==> src/rtl/approx_pkg.sv <==
// Shared types and helpers for the approximate sequential multiplier.
package approx_pkg;

  typedef enum logic [1:0] {IDLE, BUSY, DONE} state_t;

  localparam int VIOL_CNT_W = 16;

  // Keeps product columns >= trunc. Callers slice the low 2*WIDTH bits.
  function automatic logic [63:0] col_mask(input int trunc);
    logic [63:0] m;
    m = '1;
    for (int i = 0; i < 64; i++) begin
      if (i < trunc) m[i] = 1'b0;
    end
    return m;
  endfunction

endpackage

==> src/rtl/approx_err_mon.sv <==
// Error monitor: exact shadow accumulator, |exact - approx|, threshold compare
// and a saturating violation counter. Results latch on the last BUSY step.
module approx_err_mon
  import approx_pkg::*;
#(
  parameter int WIDTH = 4,
  parameter int ET    = 8,
  parameter int CNT_W = VIOL_CNT_W
) (
  input  logic                 clk,
  input  logic                 rst_n,
  input  logic                 i_clr,
  input  logic                 i_step,
  input  logic                 i_last,
  input  logic [2*WIDTH-1:0]   i_pp_exact,
  input  logic [2*WIDTH-1:0]   i_approx_next,
  output logic [2*WIDTH-1:0]   o_err_abs,
  output logic                 o_err_viol,
  output logic [CNT_W-1:0]     o_viol_cnt
);

  localparam int PW = 2 * WIDTH;

  logic [PW-1:0]    r_exact;
  logic [PW-1:0]    r_err_abs;
  logic             r_err_viol;
  logic [CNT_W-1:0] r_viol_cnt;
  logic [PW-1:0]    w_exact_next;
  logic [PW-1:0]    w_diff;
  logic             w_viol;

  assign w_exact_next = r_exact + i_pp_exact;
  assign w_diff       = (w_exact_next >= i_approx_next) ? (w_exact_next - i_approx_next)
                                                        : (i_approx_next - w_exact_next);
  assign w_viol       = 64'(w_diff) > 64'(ET);

  always_ff @(posedge clk) begin
    if (!rst_n) begin
      r_exact    <= '0;
      r_err_abs  <= '0;
      r_err_viol <= 1'b0;
      r_viol_cnt <= '0;
    end else begin
      if (i_clr) begin
        r_exact <= '0;
      end else if (i_step) begin
        r_exact <= w_exact_next;
      end
      // Final step: compare against the approximate sum landing this same edge.
      if (i_step && i_last) begin
        r_err_abs  <= w_diff;
        r_err_viol <= w_viol;
        if (w_viol && (r_viol_cnt != '1)) r_viol_cnt <= r_viol_cnt + 1'b1;
      end
    end
  end

  assign o_err_abs  = r_err_abs;
  assign o_err_viol = r_err_viol;
  assign o_viol_cnt = r_viol_cnt;

endmodule

==> src/rtl/approx_mul_seq.sv <==
// Sequential shift-add multiplier with optional low-column truncation.
// Define APPROX_MUL_ERR_MON_EN to build the exact-vs-approx error monitor.
module approx_mul_seq
  import approx_pkg::*;
#(
  parameter int WIDTH = 4,
  parameter int TRUNC = 2,
  parameter int ET    = 8
) (
  input  logic                  clk,
  input  logic                  rst_n,
  input  logic                  in_valid,
  output logic                  in_ready,
  input  logic [WIDTH-1:0]      in_a,
  input  logic [WIDTH-1:0]      in_b,
  input  logic                  approx_en,
  output logic                  out_valid,
  input  logic                  out_ready,
  output logic [2*WIDTH-1:0]    out_p,
  output logic [2*WIDTH-1:0]    err_abs,
  output logic                  err_viol,
  output logic [VIOL_CNT_W-1:0] viol_cnt
);

  localparam int              PW         = 2 * WIDTH;
  localparam int              IW         = $clog2(WIDTH + 1);
  localparam logic [63:0]     MASK_ALL   = col_mask(TRUNC);
  localparam logic [PW-1:0]   TRUNC_MASK = MASK_ALL[PW-1:0];

  state_t           r_state;
  logic             r_in_ready;
  logic             r_out_valid;
  logic             r_approx;
  logic [PW-1:0]    r_a_sh;
  logic [WIDTH-1:0] r_b_sh;
  logic [PW-1:0]    r_acc;
  logic [IW-1:0]    r_idx;

  logic             w_accept;
  logic             w_last;
  logic [PW-1:0]    w_pp_exact;
  logic [PW-1:0]    w_pp;
  logic [PW-1:0]    w_acc_next;

  // r_a_sh tracks a<<idx and r_b_sh[0] tracks b[idx], avoiding a variable shifter.
  assign w_accept   = (r_state == IDLE) && in_valid;
  assign w_last     = (r_idx == IW'(WIDTH - 1));
  assign w_pp_exact = r_b_sh[0] ? r_a_sh : '0;
  assign w_pp       = r_approx ? (w_pp_exact & TRUNC_MASK) : w_pp_exact;
  assign w_acc_next = r_acc + w_pp;

  always_ff @(posedge clk) begin
    if (!rst_n) begin
      r_state     <= IDLE;
      r_in_ready  <= 1'b1;
      r_out_valid <= 1'b0;
      r_approx    <= 1'b0;
      r_a_sh      <= '0;
      r_b_sh      <= '0;
      r_acc       <= '0;
      r_idx       <= '0;
    end else begin
      case (r_state)
        IDLE: begin
          if (w_accept) begin
            r_a_sh     <= PW'(in_a);
            r_b_sh     <= in_b;
            r_approx   <= approx_en;
            r_acc      <= '0;
            r_idx      <= '0;
            r_in_ready <= 1'b0;
            r_state    <= BUSY;
          end
        end
        BUSY: begin
          r_acc  <= w_acc_next;
          r_a_sh <= r_a_sh << 1;
          r_b_sh <= r_b_sh >> 1;
          r_idx  <= r_idx + 1'b1;
          if (w_last) r_state <= DONE;
        end
        DONE: begin
          // First DONE cycle lets the monitor result settle before out_valid rises.
          if (!r_out_valid) begin
            r_out_valid <= 1'b1;
          end else if (out_ready) begin
            r_out_valid <= 1'b0;
            r_in_ready  <= 1'b1;
            r_state     <= IDLE;
          end
        end
        default: r_state <= IDLE;
      endcase
    end
  end

  assign in_ready  = r_in_ready;
  assign out_valid = r_out_valid;
  assign out_p     = r_acc;

`ifdef APPROX_MUL_ERR_MON_EN
  approx_err_mon #(
    .WIDTH (WIDTH),
    .ET    (ET),
    .CNT_W (VIOL_CNT_W)
  ) u_err_mon (
    .clk           (clk),
    .rst_n         (rst_n),
    .i_clr         (w_accept),
    .i_step        (r_state == BUSY),
    .i_last        (w_last),
    .i_pp_exact    (w_pp_exact),
    .i_approx_next (w_acc_next),
    .o_err_abs     (err_abs),
    .o_err_viol    (err_viol),
    .o_viol_cnt    (viol_cnt)
  );
`else
  assign err_abs  = '0;
  assign err_viol = 1'b0;
  assign viol_cnt = '0;
`endif

endmodule
==> config.mk <==
export PLATFORM = ihp-sg13g2
export DESIGN_NAME = approx_mul_seq
export DESIGN_NICKNAME = d
export VERILOG_FILES = /design/src/rtl/approx_pkg.sv /design/src/rtl/approx_err_mon.sv /design/src/rtl/approx_mul_seq.sv
export SDC_FILE = /design/constraint.sdc
export NUM_CORES = 1
export LEC_CHECK = 0
export ABC_AREA = 0
export ABC_CLOCK_PERIOD_IN_PS = 2870
export BUFFER_PORTS_ARGS = -buffer_cell sg13g2_buf_2
export CELL_PAD_IN_SITES_DETAIL_PLACEMENT = 0
export CELL_PAD_IN_SITES_GLOBAL_PLACEMENT = 1
export CORE_MARGIN = 20
export CORE_UTILIZATION = 40
export CTS_BUF_LIST = sg13g2_buf_8
export CTS_CLUSTER_DIAMETER = 80
export CTS_CLUSTER_SIZE = 6
export DETAILED_ROUTE_END_ITERATION = 12
export PLACE_DENSITY = 0.78
export SYNTH_ARGS = -nofsm -noshare
export SYNTH_HDL_FRONTEND = slang
export SYNTH_HIERARCHICAL = 1
export SYNTH_SLANG_ARGS = --single-unit
==> constraint.sdc <==
create_clock -name clk -period 2.87 [get_ports clk]
set_input_delay 0.287 -clock clk [delete_from_list [all_inputs] [get_ports clk]]
set_output_delay 0.287 -clock clk [all_outputs]
set_load 0.03 [all_outputs]
==> results.sh, run 1 <==
export IMPL_outcome="finished clean"
export IMPL_die_w_microns=133
export IMPL_power_density_nw_per_um2=225
export IMPL_die_h_microns=133
export IMPL_grt_pass1_vias=1706
export IMPL_critical_path_buf_inv_count=4
export IMPL_dieArea_sq_um=17700
export IMPL_max_cap_violations=0
export IMPL_cts_tree="done"
export IMPL_drtAntennaViolNets=0
export IMPL_first_iter_violations=52
export IMPL_placed_area_sq_um=3840
export IMPL_cts_root_buf="buf_8"
export IMPL_final_common_cell="nor2_1"
export IMPL_gr_usage_all_layers_pct=5.20
export IMPL_start_util_pct=43.1
export IMPL_ctsHoldBuffers=0
export IMPL_clk_latency_ps=150
export IMPL_boundaryPins=48
export IMPL_path_clk_slew_ps=30
export IMPL_grt_antenna_before_repair=0
export IMPL_final_cells=313
export IMPL_fmax_mhz=726
export IMPL_crit_arrival_ps=1410
export IMPL_dp_hpwl_microns=5320
export IMPL_synth_warning_count=3
export IMPL_min_path_type="flip-flop to flip-flop"
export IMPL_drc=0
export IMPL_place_gp_congestion=0.485
export IMPL_pre_cts_slack_ps=1480
export IMPL_clock_sinks=28
export IMPL_ys_seq_area_share_pct=39.5
export IMPL_n_antenna_cell=0
export IMPL_taps=0
export IMPL_cp_start_kind="flip-flop"
export IMPL_syn_area_sq_um=3470
export IMPL_drv_fanout=0
export IMPL_setup_slack_ps=1490
export IMPL_clock_skew_ps=1.84
export IMPL_max_slew_margin_pct=87.3
export IMPL_viasPerCell=5.34
export IMPL_cts_resized=0
export IMPL_fillCellCount=502
export IMPL_grt_pass1_wl_microns=10400
export IMPL_min_period_ps=1380
export IMPL_grt_max_degree=9
export IMPL_synth_avg_cell_area_sq_um=13.3
export IMPL_syn_to_final_growth_pct=14.0
export IMPL_post_drt_wl_per_cell_microns=21.4
export IMPL_finalHoldViolCount=0
export IMPL_rsz0062_at_grt="false"
export IMPL_rows=23
export IMPL_cp_required_ps=2900
export IMPL_peakVddDrop_mv=2.76
export IMPL_leakagePower_uw=0.267
export IMPL_final_nets=328
export IMPL_layout_common_cells="nor2_1 (32), dfrbpq_1 (28), tiehi (28)"
export IMPL_overflow=0
export IMPL_syn_inst=260
export IMPL_dp_cells=308
export IMPL_synth_cell_type_count=30
export IMPL_crit_type="flip-flop to flip-flop"
export IMPL_post_cts_setup_buffer_count=0
export IMPL_power_uw=889
export IMPL_ys_seq_elements=28
export IMPL_cp_top_family="buffers and inverters"
export IMPL_setup_viol=0
export IMPL_design_area_sq_um=3960
export IMPL_dr_pass1_iters=4
export IMPL_fin_crit_sh_pct=48.0
export IMPL_finalMaxSlewViolations=0
export IMPL_crit_slowest_cell="buf_1"
export IMPL_numCtsBuffers=5
export IMPL_h_tree_depth=2
export IMPL_drive_gt1_share_pct=9.58
export IMPL_io_buffer_count=22
export IMPL_num_vias=1670
export IMPL_critPathMaxStageDelay_ps=240
export IMPL_cts_buffer_depth=2
export IMPL_core_sq_um=8050
export IMPL_crit_chain="buf_1 > inv_1 > o21ai_1 > buf_1 > nand2_1 > o21ai_1 > inv_1 > nand4_1 > and4_1"
export IMPL_max_slew_worst_pin_slew_ps=318
export IMPL_wirelength_microns=6700
export IMPL_worstSetupEndpointType="flip-flop"
export IMPL_tns_ps=0
export IMPL_path_max_fanout=8
tightest hold or removal path, delay by kind of cell, from the launching register on:
family,cells,cell delay [ps]
flops,1,170
simple gates,2,90
final timing paths:
| kind | from | end | slack [ps] | depth (start not counted) |
|---|---|---|---|---|
| worst max register to register | r_state[1]$_SDFFE_PN0P_ | out_p[4]$_SDFFE_PN0P_ | 1490 | 9 |
| worst min-delay path | r_b_sh[2]$_SDFFE_PN0P_ | r_b_sh[2]$_SDFFE_PN0P_ | 300 | 2 |
| worst max-delay path | r_state[1]$_SDFFE_PN0P_ | out_p[4]$_SDFFE_PN0P_ | 1490 | 9 |
| worst min register to register | r_b_sh[2]$_SDFFE_PN0P_ | r_b_sh[2]$_SDFFE_PN0P_ | 300 | 2 |
metal layers:
metal	routed length [microns]	track usage [%]	vias up	share of wire, %
Metal1	-	-	934	-
Metal4	41	0	0	0.61
Metal2	3630	12.7	720	54
Metal3	3020	8.60	16	45
Metal5	0	0	-	0
stage by stage:
stage          hold WS, ps  utilization (%)
2_1_floorplan          283                -
4_1_cts                308             49.1
3_5_place_dp           300             47.6
5_1_grt                318             49.1
3_3_place_gp           301             47.6
6_report               304             49.1
layout make-up:
| cell class | instances | area [sq um] | area share (%) |
|---|---|---|---|
| sequential | 28 | 1370 | 34.7 |
| inverter | 15 | 81.6 | 2.06 |
| multi-input combinational | 177 | 1710 | 43.1 |
| tie | 53 | 385 | 9.72 |
| clock buffer | 5 | 118 | 2.98 |
| timing repair buffer | 35 | 294 | 7.43 |
power breakdown:
part	switching [uW]	total (uW)	internal, uW
sequential	12.8	562	549
combinational	70.3	103	33.0
clock	94.7	224	129
registers in the layout (all words and copies together), names as in the netlist:
register	count
out_p	8
r_a_sh	8
r_b_sh	4
r_idx	3
r_state	2
in_ready	1
out_valid	1
r_approx	1
cells by family after synthesis:
family	Yosys count	synth area share (%)
AND/OR/NAND/NOR	107	26.7
AO/OA/AOI/OAI	56	15.9
buffers and inverters	53	10.9
flip-flops	28	39.5
XOR/XNOR	8	3.35
multiplexers	6	3.14
other	2	0.418
cell usage after synthesis, drive strengths merged:
| master | instances | area, sq um |
|---|---|---|
| or3 | 2 | 25.4 |
| nand2b | 6 | 54.4 |
| inv | 15 | 81.6 |
| buf | 38 | 296 |
| a21oi | 17 | 154 |
| or2 | 2 | 18.1 |
| a221oi | 1 | 14.5 |
| nor2b | 7 | 63.5 |
| a22oi | 16 | 174 |
| xor2 | 6 | 87.1 |
| o21ai | 19 | 172 |
| nor2 | 33 | 243 |
| dfrbpq | 28 | 1370 |
| tiehi | 1 | 7.26 |
| nand2 | 21 | 156 |
| tielo | 1 | 7.26 |
| xnor2 | 2 | 29.0 |
| mux2 | 6 | 109 |
| nor3 | 14 | 127 |
| nand3b | 5 | 63.5 |
| and4 | 2 | 30.8 |
| and2 | 4 | 36.3 |
| nand3 | 6 | 54.4 |
| nand4 | 5 | 54.4 |
| a21o | 3 | 38.1 |
Note: power is estimated with default switching activity, not from simulation.
==> run 2, diff against run 1 <==
--- a/config.mk
+++ b/config.mk
@@ -6,17 +6,17 @@
 export NUM_CORES = 1
 export LEC_CHECK = 0
 export ABC_AREA = 0
-export ABC_CLOCK_PERIOD_IN_PS = 2870
+export ABC_CLOCK_PERIOD_IN_PS = 1200
 export BUFFER_PORTS_ARGS = -buffer_cell sg13g2_buf_2
 export CELL_PAD_IN_SITES_DETAIL_PLACEMENT = 0
 export CELL_PAD_IN_SITES_GLOBAL_PLACEMENT = 1
 export CORE_MARGIN = 20
-export CORE_UTILIZATION = 40
+export CORE_UTILIZATION = 39
 export CTS_BUF_LIST = sg13g2_buf_8
 export CTS_CLUSTER_DIAMETER = 80
 export CTS_CLUSTER_SIZE = 6
 export DETAILED_ROUTE_END_ITERATION = 12
-export PLACE_DENSITY = 0.78
+export PLACE_DENSITY = 0.8
 export SYNTH_ARGS = -nofsm -noshare
 export SYNTH_HDL_FRONTEND = slang
 export SYNTH_HIERARCHICAL = 1
==> constraint.sdc (replaced) <==
create_clock -name clk -period 1.2 [get_ports clk]
set_input_delay 0.12 -clock clk [delete_from_list [all_inputs] [get_ports clk]]
set_output_delay 0.12 -clock clk [all_outputs]
set_load 0.03 [all_outputs]
==> results.sh, run 2 (synthesis gave the netlist of run 1 again) <==
export IMPL_outcome="finished clean"
export IMPL_numCtsBuffers=5
export IMPL_cp_required_ps=1220
export IMPL_post_drt_wl_per_cell_microns=20.9
export IMPL_io_buffer_count=22
export IMPL_pre_cts_slack_ps=-9.26
export IMPL_start_util_pct=40.6
export IMPL_rr_worst_depth=7
export IMPL_rows=24
export IMPL_fmax_mhz=851
export IMPL_reg2reg_slack_ps=20
export IMPL_hold_end="r_b_sh[3]$_SDFFE_PN0P_"
export IMPL_rsz0062_at_grt="true"
export IMPL_ctsHoldBuffers=0
export IMPL_r2r_start="r_b_sh[0]$_SDFFE_PN0P_"
export IMPL_dp_hpwl_microns=5690
export IMPL_path_clk_slew_ps=30
export IMPL_fin_crit_sh_pct=97.9
export IMPL_cp_start_kind="flip-flop"
export IMPL_min_path_cells=3
export IMPL_max_slew_worst_pin_slew_ps=280
export IMPL_cts_root_buf="buf_8"
export IMPL_min_path_type="input pin to flip-flop"
export IMPL_crit_arrival_ps=1190
export IMPL_setup_viol=0
export IMPL_cts_buffer_depth=2
export IMPL_clock_sinks=28
export IMPL_grt_pass1_vias=1841
export IMPL_peakVddDrop_mv=3.21
export IMPL_power_frac_clock_pct=25.4
export IMPL_drc=0
export IMPL_critPathMaxStageDelay_ps=260
export IMPL_path_max_fanout=5
export IMPL_utilization_pct=49.5
export IMPL_dr_pass1_iters=4
export IMPL_whs_ps=158
export IMPL_dieArea_sq_um=18000
export IMPL_grt_max_degree=9
export IMPL_taps=0
export IMPL_overflow=0
export IMPL_grt_pass1_wl_microns=11300
export IMPL_core_sq_um=8530
export IMPL_drv_fanout=0
export IMPL_grt_antenna_before_repair=0
export IMPL_wirelength_microns=7200
export IMPL_finalHoldViolCount=0
export IMPL_max_slew_margin_pct=88.8
export IMPL_final_nets=356
export IMPL_reg2reg_to="out_p[6]$_SDFFE_PN0P_"
export IMPL_cts_tree="done"
export IMPL_n_antenna_cell=0
export IMPL_syn_to_final_growth_pct=21.8
export IMPL_p_int_uw=1730
export IMPL_gr_usage_all_layers_pct=5.59
export IMPL_p_sw_uw=447
export IMPL_first_iter_violations=82
export IMPL_hp_start="in_b[3]"
export IMPL_tns_ps=0
export IMPL_place_gp_congestion=0.490
export IMPL_min_period_ps=1180
export IMPL_viasPerCell=5.36
export IMPL_die_h_microns=134
export IMPL_finalMaxSlewViolations=0
export IMPL_final_cells=344
export IMPL_clock_skew_ps=2.26
export IMPL_p_sw_share_pct=20.5
export IMPL_combinationalPowerShare_pct=13.0
export IMPL_crit_slowest_cell="and4_2"
export IMPL_worstSetupEndpointType="flip-flop"
export IMPL_power_density_nw_per_um2=515
export IMPL_setup_slack_ps=25.0
export IMPL_p_seq_share_pct=61.6
export IMPL_crit_chain="nand2_2 > o21ai_1 > and4_2 > a21o_1 > nand4_1 > nand2b_1 > a22oi_1"
export IMPL_max_cap_violations=0
export IMPL_drtAntennaViolNets=0
export IMPL_h_tree_depth=2
export IMPL_layout_common_cells="buf_1 (38), nor2_1 (30), tiehi (28)"
export IMPL_num_vias=1843
export IMPL_leakagePower_uw=0.279
export IMPL_final_common_cell="buf_1"
export IMPL_boundaryPins=48
export IMPL_clk_latency_ps=150
export IMPL_dp_cells=329
export IMPL_die_w_microns=134
export IMPL_drive_gt1_share_pct=12.8
export IMPL_crit_type="flip-flop to flip-flop"
-- run 2: layout make-up --
class,instances,area (sq um)
tie cells,53,385
clock buffers,5,118
flip-flops and latches,28,1380
multi-input cells,177,1730
clock inverters,3,16.3
fillers,546,4310
inverters,15,81.6
repair buffers,63,517
-- run 2: worst max path at each step --
| stage | from | endpoint | slack, ps | cells past startpoint |
|---|---|---|---|---|
| final | r_b_sh[0]$_SDFFE_PN0P_ | out_p[6]$_SDFFE_PN0P_ | 20 | 7 |
| after global routing | r_b_sh[0]$_SDFFE_PN0P_ | out_p[6]$_SDFFE_PN0P_ | -50 | 7 |
| after CTS | r_b_sh[0]$_SDFFE_PN0P_ | out_p[6]$_SDFFE_PN0P_ | 5 | 7 |
| after detailed placement | r_b_sh[0]$_SDFFE_PN0P_ | out_p[6]$_SDFFE_PN0P_ | -9 | 7 |
| after global placement | r_b_sh[0]$_SDFFE_PN0P_ | out_p[6]$_SDFFE_PN0P_ | 50 | 7 |
| after floorplan | out_p[4]$_SDFFE_PN0P_ | out_p[6]$_SDFFE_PN0P_ | 30 | 7 |
-- run 2: metal layers --
metal	track usage, %	wire [microns]	part of all wire (%)
Metal5	0	0	0
Metal4	0	133	1.8
Metal3	8.44	2960	41
Metal2	14.7	4110	57
-- run 2: stage by stage --
| stage | power [uW] | area [sq um] |
|---|---|---|
| floorplan | 1560 | 3840 |
| global placement | 1620 | 4010 |
| detailed placement | 1620 | 4010 |
| CTS | 2180 | 4150 |
| global route | 2260 | 4230 |
| finish | 2180 | 4230 |
-- run 2: timing repair --
action / 4_1_cts / 5_1_grt
setup buffers: 1 / 6
endpoints found under the setup margin: 1 / 5
pin swaps: 1 / 13
gates resized for setup: 0 / 10
-- run 2: critical path: cells and delay by family, from the launching register on --
kind / cells / cell delay [ps]
flops: 1 / 210
compound gates: 3 / 330
simple gates: 4 / 510
-- run 2: power groups by stage --
stage | combinational [uW] | sequential [uW] | clock [uW]
floorplan | 197 | 1360 | 0
global placement | 269 | 1350 | 0
detailed placement | 271 | 1350 | 0
CTS | 272 | 1340 | 574
global route | 313 | 1340 | 602
finish | 282 | 1340 | 553
==> run 3, diff against run 2 <==
--- a/config.mk
+++ b/config.mk
@@ -6,17 +6,17 @@
 export NUM_CORES = 1
 export LEC_CHECK = 0
 export ABC_AREA = 0
-export ABC_CLOCK_PERIOD_IN_PS = 1200
+export ABC_CLOCK_PERIOD_IN_PS = 1300
 export BUFFER_PORTS_ARGS = -buffer_cell sg13g2_buf_2
 export CELL_PAD_IN_SITES_DETAIL_PLACEMENT = 0
 export CELL_PAD_IN_SITES_GLOBAL_PLACEMENT = 1
 export CORE_MARGIN = 20
-export CORE_UTILIZATION = 39
+export CORE_UTILIZATION = 40
 export CTS_BUF_LIST = sg13g2_buf_8
 export CTS_CLUSTER_DIAMETER = 80
 export CTS_CLUSTER_SIZE = 6
 export DETAILED_ROUTE_END_ITERATION = 12
-export PLACE_DENSITY = 0.8
+export PLACE_DENSITY = 0.78
 export SYNTH_ARGS = -nofsm -noshare
 export SYNTH_HDL_FRONTEND = slang
 export SYNTH_HIERARCHICAL = 1
==> constraint.sdc (replaced) <==
create_clock -name clk -period 1.3 [get_ports clk]
set_input_delay 0.13 -clock clk [delete_from_list [all_inputs] [get_ports clk]]
set_output_delay 0.13 -clock clk [all_outputs]
set_load 0.03 [all_outputs]
==> results.sh, run 3 (synthesis gave the netlist of run 1 again) <==
export IMPL_gr_usage_all_layers_pct=5.48
export IMPL_final_cells=325
export IMPL_outcome="finished clean"
export IMPL_rr_worst_depth=7
export IMPL_utilization_pct=50.5
export IMPL_num_vias=1726
export IMPL_start_util_pct=43.1
export IMPL_overflow=0
export IMPL_crit_chain="nand2_1 > o21ai_1 > and4_2 > a21o_1 > nand4_1 > nand2b_1 > a22oi_1"
export IMPL_syn_to_final_growth_pct=17.2
export IMPL_cts_tree="done"
export IMPL_path_max_fanout=5
export IMPL_drv_fanout=0
export IMPL_rsz0062_at_grt="false"
export IMPL_reg2reg_to="out_p[6]$_SDFFE_PN0P_"
export IMPL_cp_top_family="simple AND/OR/NAND/NOR gates"
export IMPL_post_drt_wl_per_cell_microns=20.8
export IMPL_cts_buffer_depth=2
export IMPL_fin_crit_sh_pct=95.0
export IMPL_path_clk_slew_ps=30
export IMPL_cp_start_kind="flip-flop"
export IMPL_grt_pass1_vias=1756
export IMPL_grt_antenna_before_repair=0
export IMPL_die_w_microns=133
export IMPL_setup_viol=0
export IMPL_grt_pass1_wl_microns=10900
export IMPL_power_uw=1980
export IMPL_crit_slowest_cell="and4_2"
export IMPL_numCtsBuffers=5
export IMPL_fmax_mhz=810
export IMPL_place_gp_congestion=0.494
export IMPL_cts_root_buf="buf_8"
export IMPL_critPathMaxStageDelay_ps=250
export IMPL_worstSetupEndpointType="flip-flop"
export IMPL_core_sq_um=8050
export IMPL_clock_sinks=28
export IMPL_cp_startpoint="out_p[0]$_SDFFE_PN0P_"
export IMPL_h_tree_depth=2
export IMPL_finalMaxSlewViolations=0
export IMPL_io_buffer_count=22
export IMPL_grt_max_degree=9
export IMPL_final_nets=340
export IMPL_final_common_cell="nor2_1"
export IMPL_cp_endpoint="out_p[6]$_SDFFE_PN0P_"
export IMPL_cp_num_cells=7
export IMPL_cp_required_ps=1320
export IMPL_placed_area_sq_um=3940
export IMPL_drc=0
export IMPL_max_cap_violations=0
export IMPL_rows=23
export IMPL_clock_skew_ps=0.821
export IMPL_fillCellCount=507
export IMPL_tns_ps=0
export IMPL_power_density_nw_per_um2=486
export IMPL_layout_common_cells="nor2_1 (32), tiehi (28), dfrbpq_1 (27)"
export IMPL_leakagePower_uw=0.259
export IMPL_dr_pass1_iters=4
export IMPL_viasPerCell=5.31
export IMPL_wirelength_microns=6760
export IMPL_finalHoldViolCount=0
export IMPL_max_slew_margin_pct=91.0
export IMPL_critical_path_buf_inv_count=0
export IMPL_drive_gt1_share_pct=10.5
export IMPL_design_area_sq_um=4070
export IMPL_clk_latency_ps=150
export IMPL_boundaryPins=48
export IMPL_die_h_microns=133
export IMPL_dieArea_sq_um=17700
export IMPL_max_slew_worst_pin_slew_ps=226
export IMPL_dp_hpwl_microns=5470
export IMPL_min_period_ps=1230
export IMPL_peakVddDrop_mv=5.70
export IMPL_reg2reg_slack_ps=70
export IMPL_min_path_type="input pin to flip-flop"
export IMPL_r2r_start="out_p[0]$_SDFFE_PN0P_"
export IMPL_drtAntennaViolNets=0
export IMPL_crit_arrival_ps=1250
export IMPL_dp_cells=319
export IMPL_n_antenna_cell=0
export IMPL_crit_type="flip-flop to flip-flop"
export IMPL_taps=0
export IMPL_first_iter_violations=55
[run 3: changes by cell type in the layout (fill, tap and decap cells not counted), sizes merged]
cell  delta
inv      -3
buf     -16
[run 3: worst min-delay path, delay by kind of cell]
kind            cells  cell delay [ps]
simple gates        1               30
compound gates      1               50
buf+inv             1               60
[run 3: final cells by class]
| class | instances | area [sq um] | share of cell area, % |
|---|---|---|---|
| Timing Repair Buffer | 47 | 399 | 9.82 |
| Clock buffer | 5 | 118 | 2.90 |
| Tie cell | 53 | 385 | 9.46 |
| Multi-Input combinational cell | 177 | 1710 | 42.0 |
| Sequential cell | 28 | 1370 | 33.8 |
| Inverter | 15 | 81.6 | 2.01 |
[run 3: worst min path at each step]
| stage | startpoint | to | slack, ps | depth (start not counted) |
|---|---|---|---|---|
| 3_5_place_dp | r_b_sh[2]$_SDFFE_PN0P_ | r_b_sh[2]$_SDFFE_PN0P_ | 300 | 2 |
| 5_1_grt | approx_en | r_approx$_SDFFE_PN0P_ | 140 | 3 |
| 2_1_floorplan | rst_n | in_ready$_SDFFE_PN1P_ | 200 | 1 |
| 3_3_place_gp | r_b_sh[2]$_SDFFE_PN0P_ | r_b_sh[2]$_SDFFE_PN0P_ | 300 | 2 |
| 6_report | approx_en | r_approx$_SDFFE_PN0P_ | 150 | 3 |
| 4_1_cts | approx_en | r_approx$_SDFFE_PN0P_ | 140 | 3 |
[run 3: metal layers]
layer	global-route usage [%]	vias up	wire [microns]
Metal1	-	959	-
Metal2	14.1	751	3640
Metal3	8.54	16	3000
Metal4	0	0	118
Metal5	0	-	0
[run 3: per-stage QoR]
| stage | hold WS, ps | worst slack [ps] |
|---|---|---|
| floorplan | 195 | 67.8 |
| global placement | 295 | 121 |
| detailed placement | 299 | 89.7 |
| CTS | 143 | 76.8 |
| global route | 140 | 0.795 |
| finish | 152 | 65.5 |
[run 3: report_power, final]
| part | internal [uW] | switching (uW) |
|---|---|---|
| registers | 1210 | 25.9 |
| clock network | 284 | 212 |
| logic | 81.4 | 159 |
| total | 1580 | 398 |
[run 3: what timing repair did]
item	CTS	global route
endpoints found under the setup margin	0	3
setup buffers	0	1
hold buffers	0	0
resized for setup	0	2
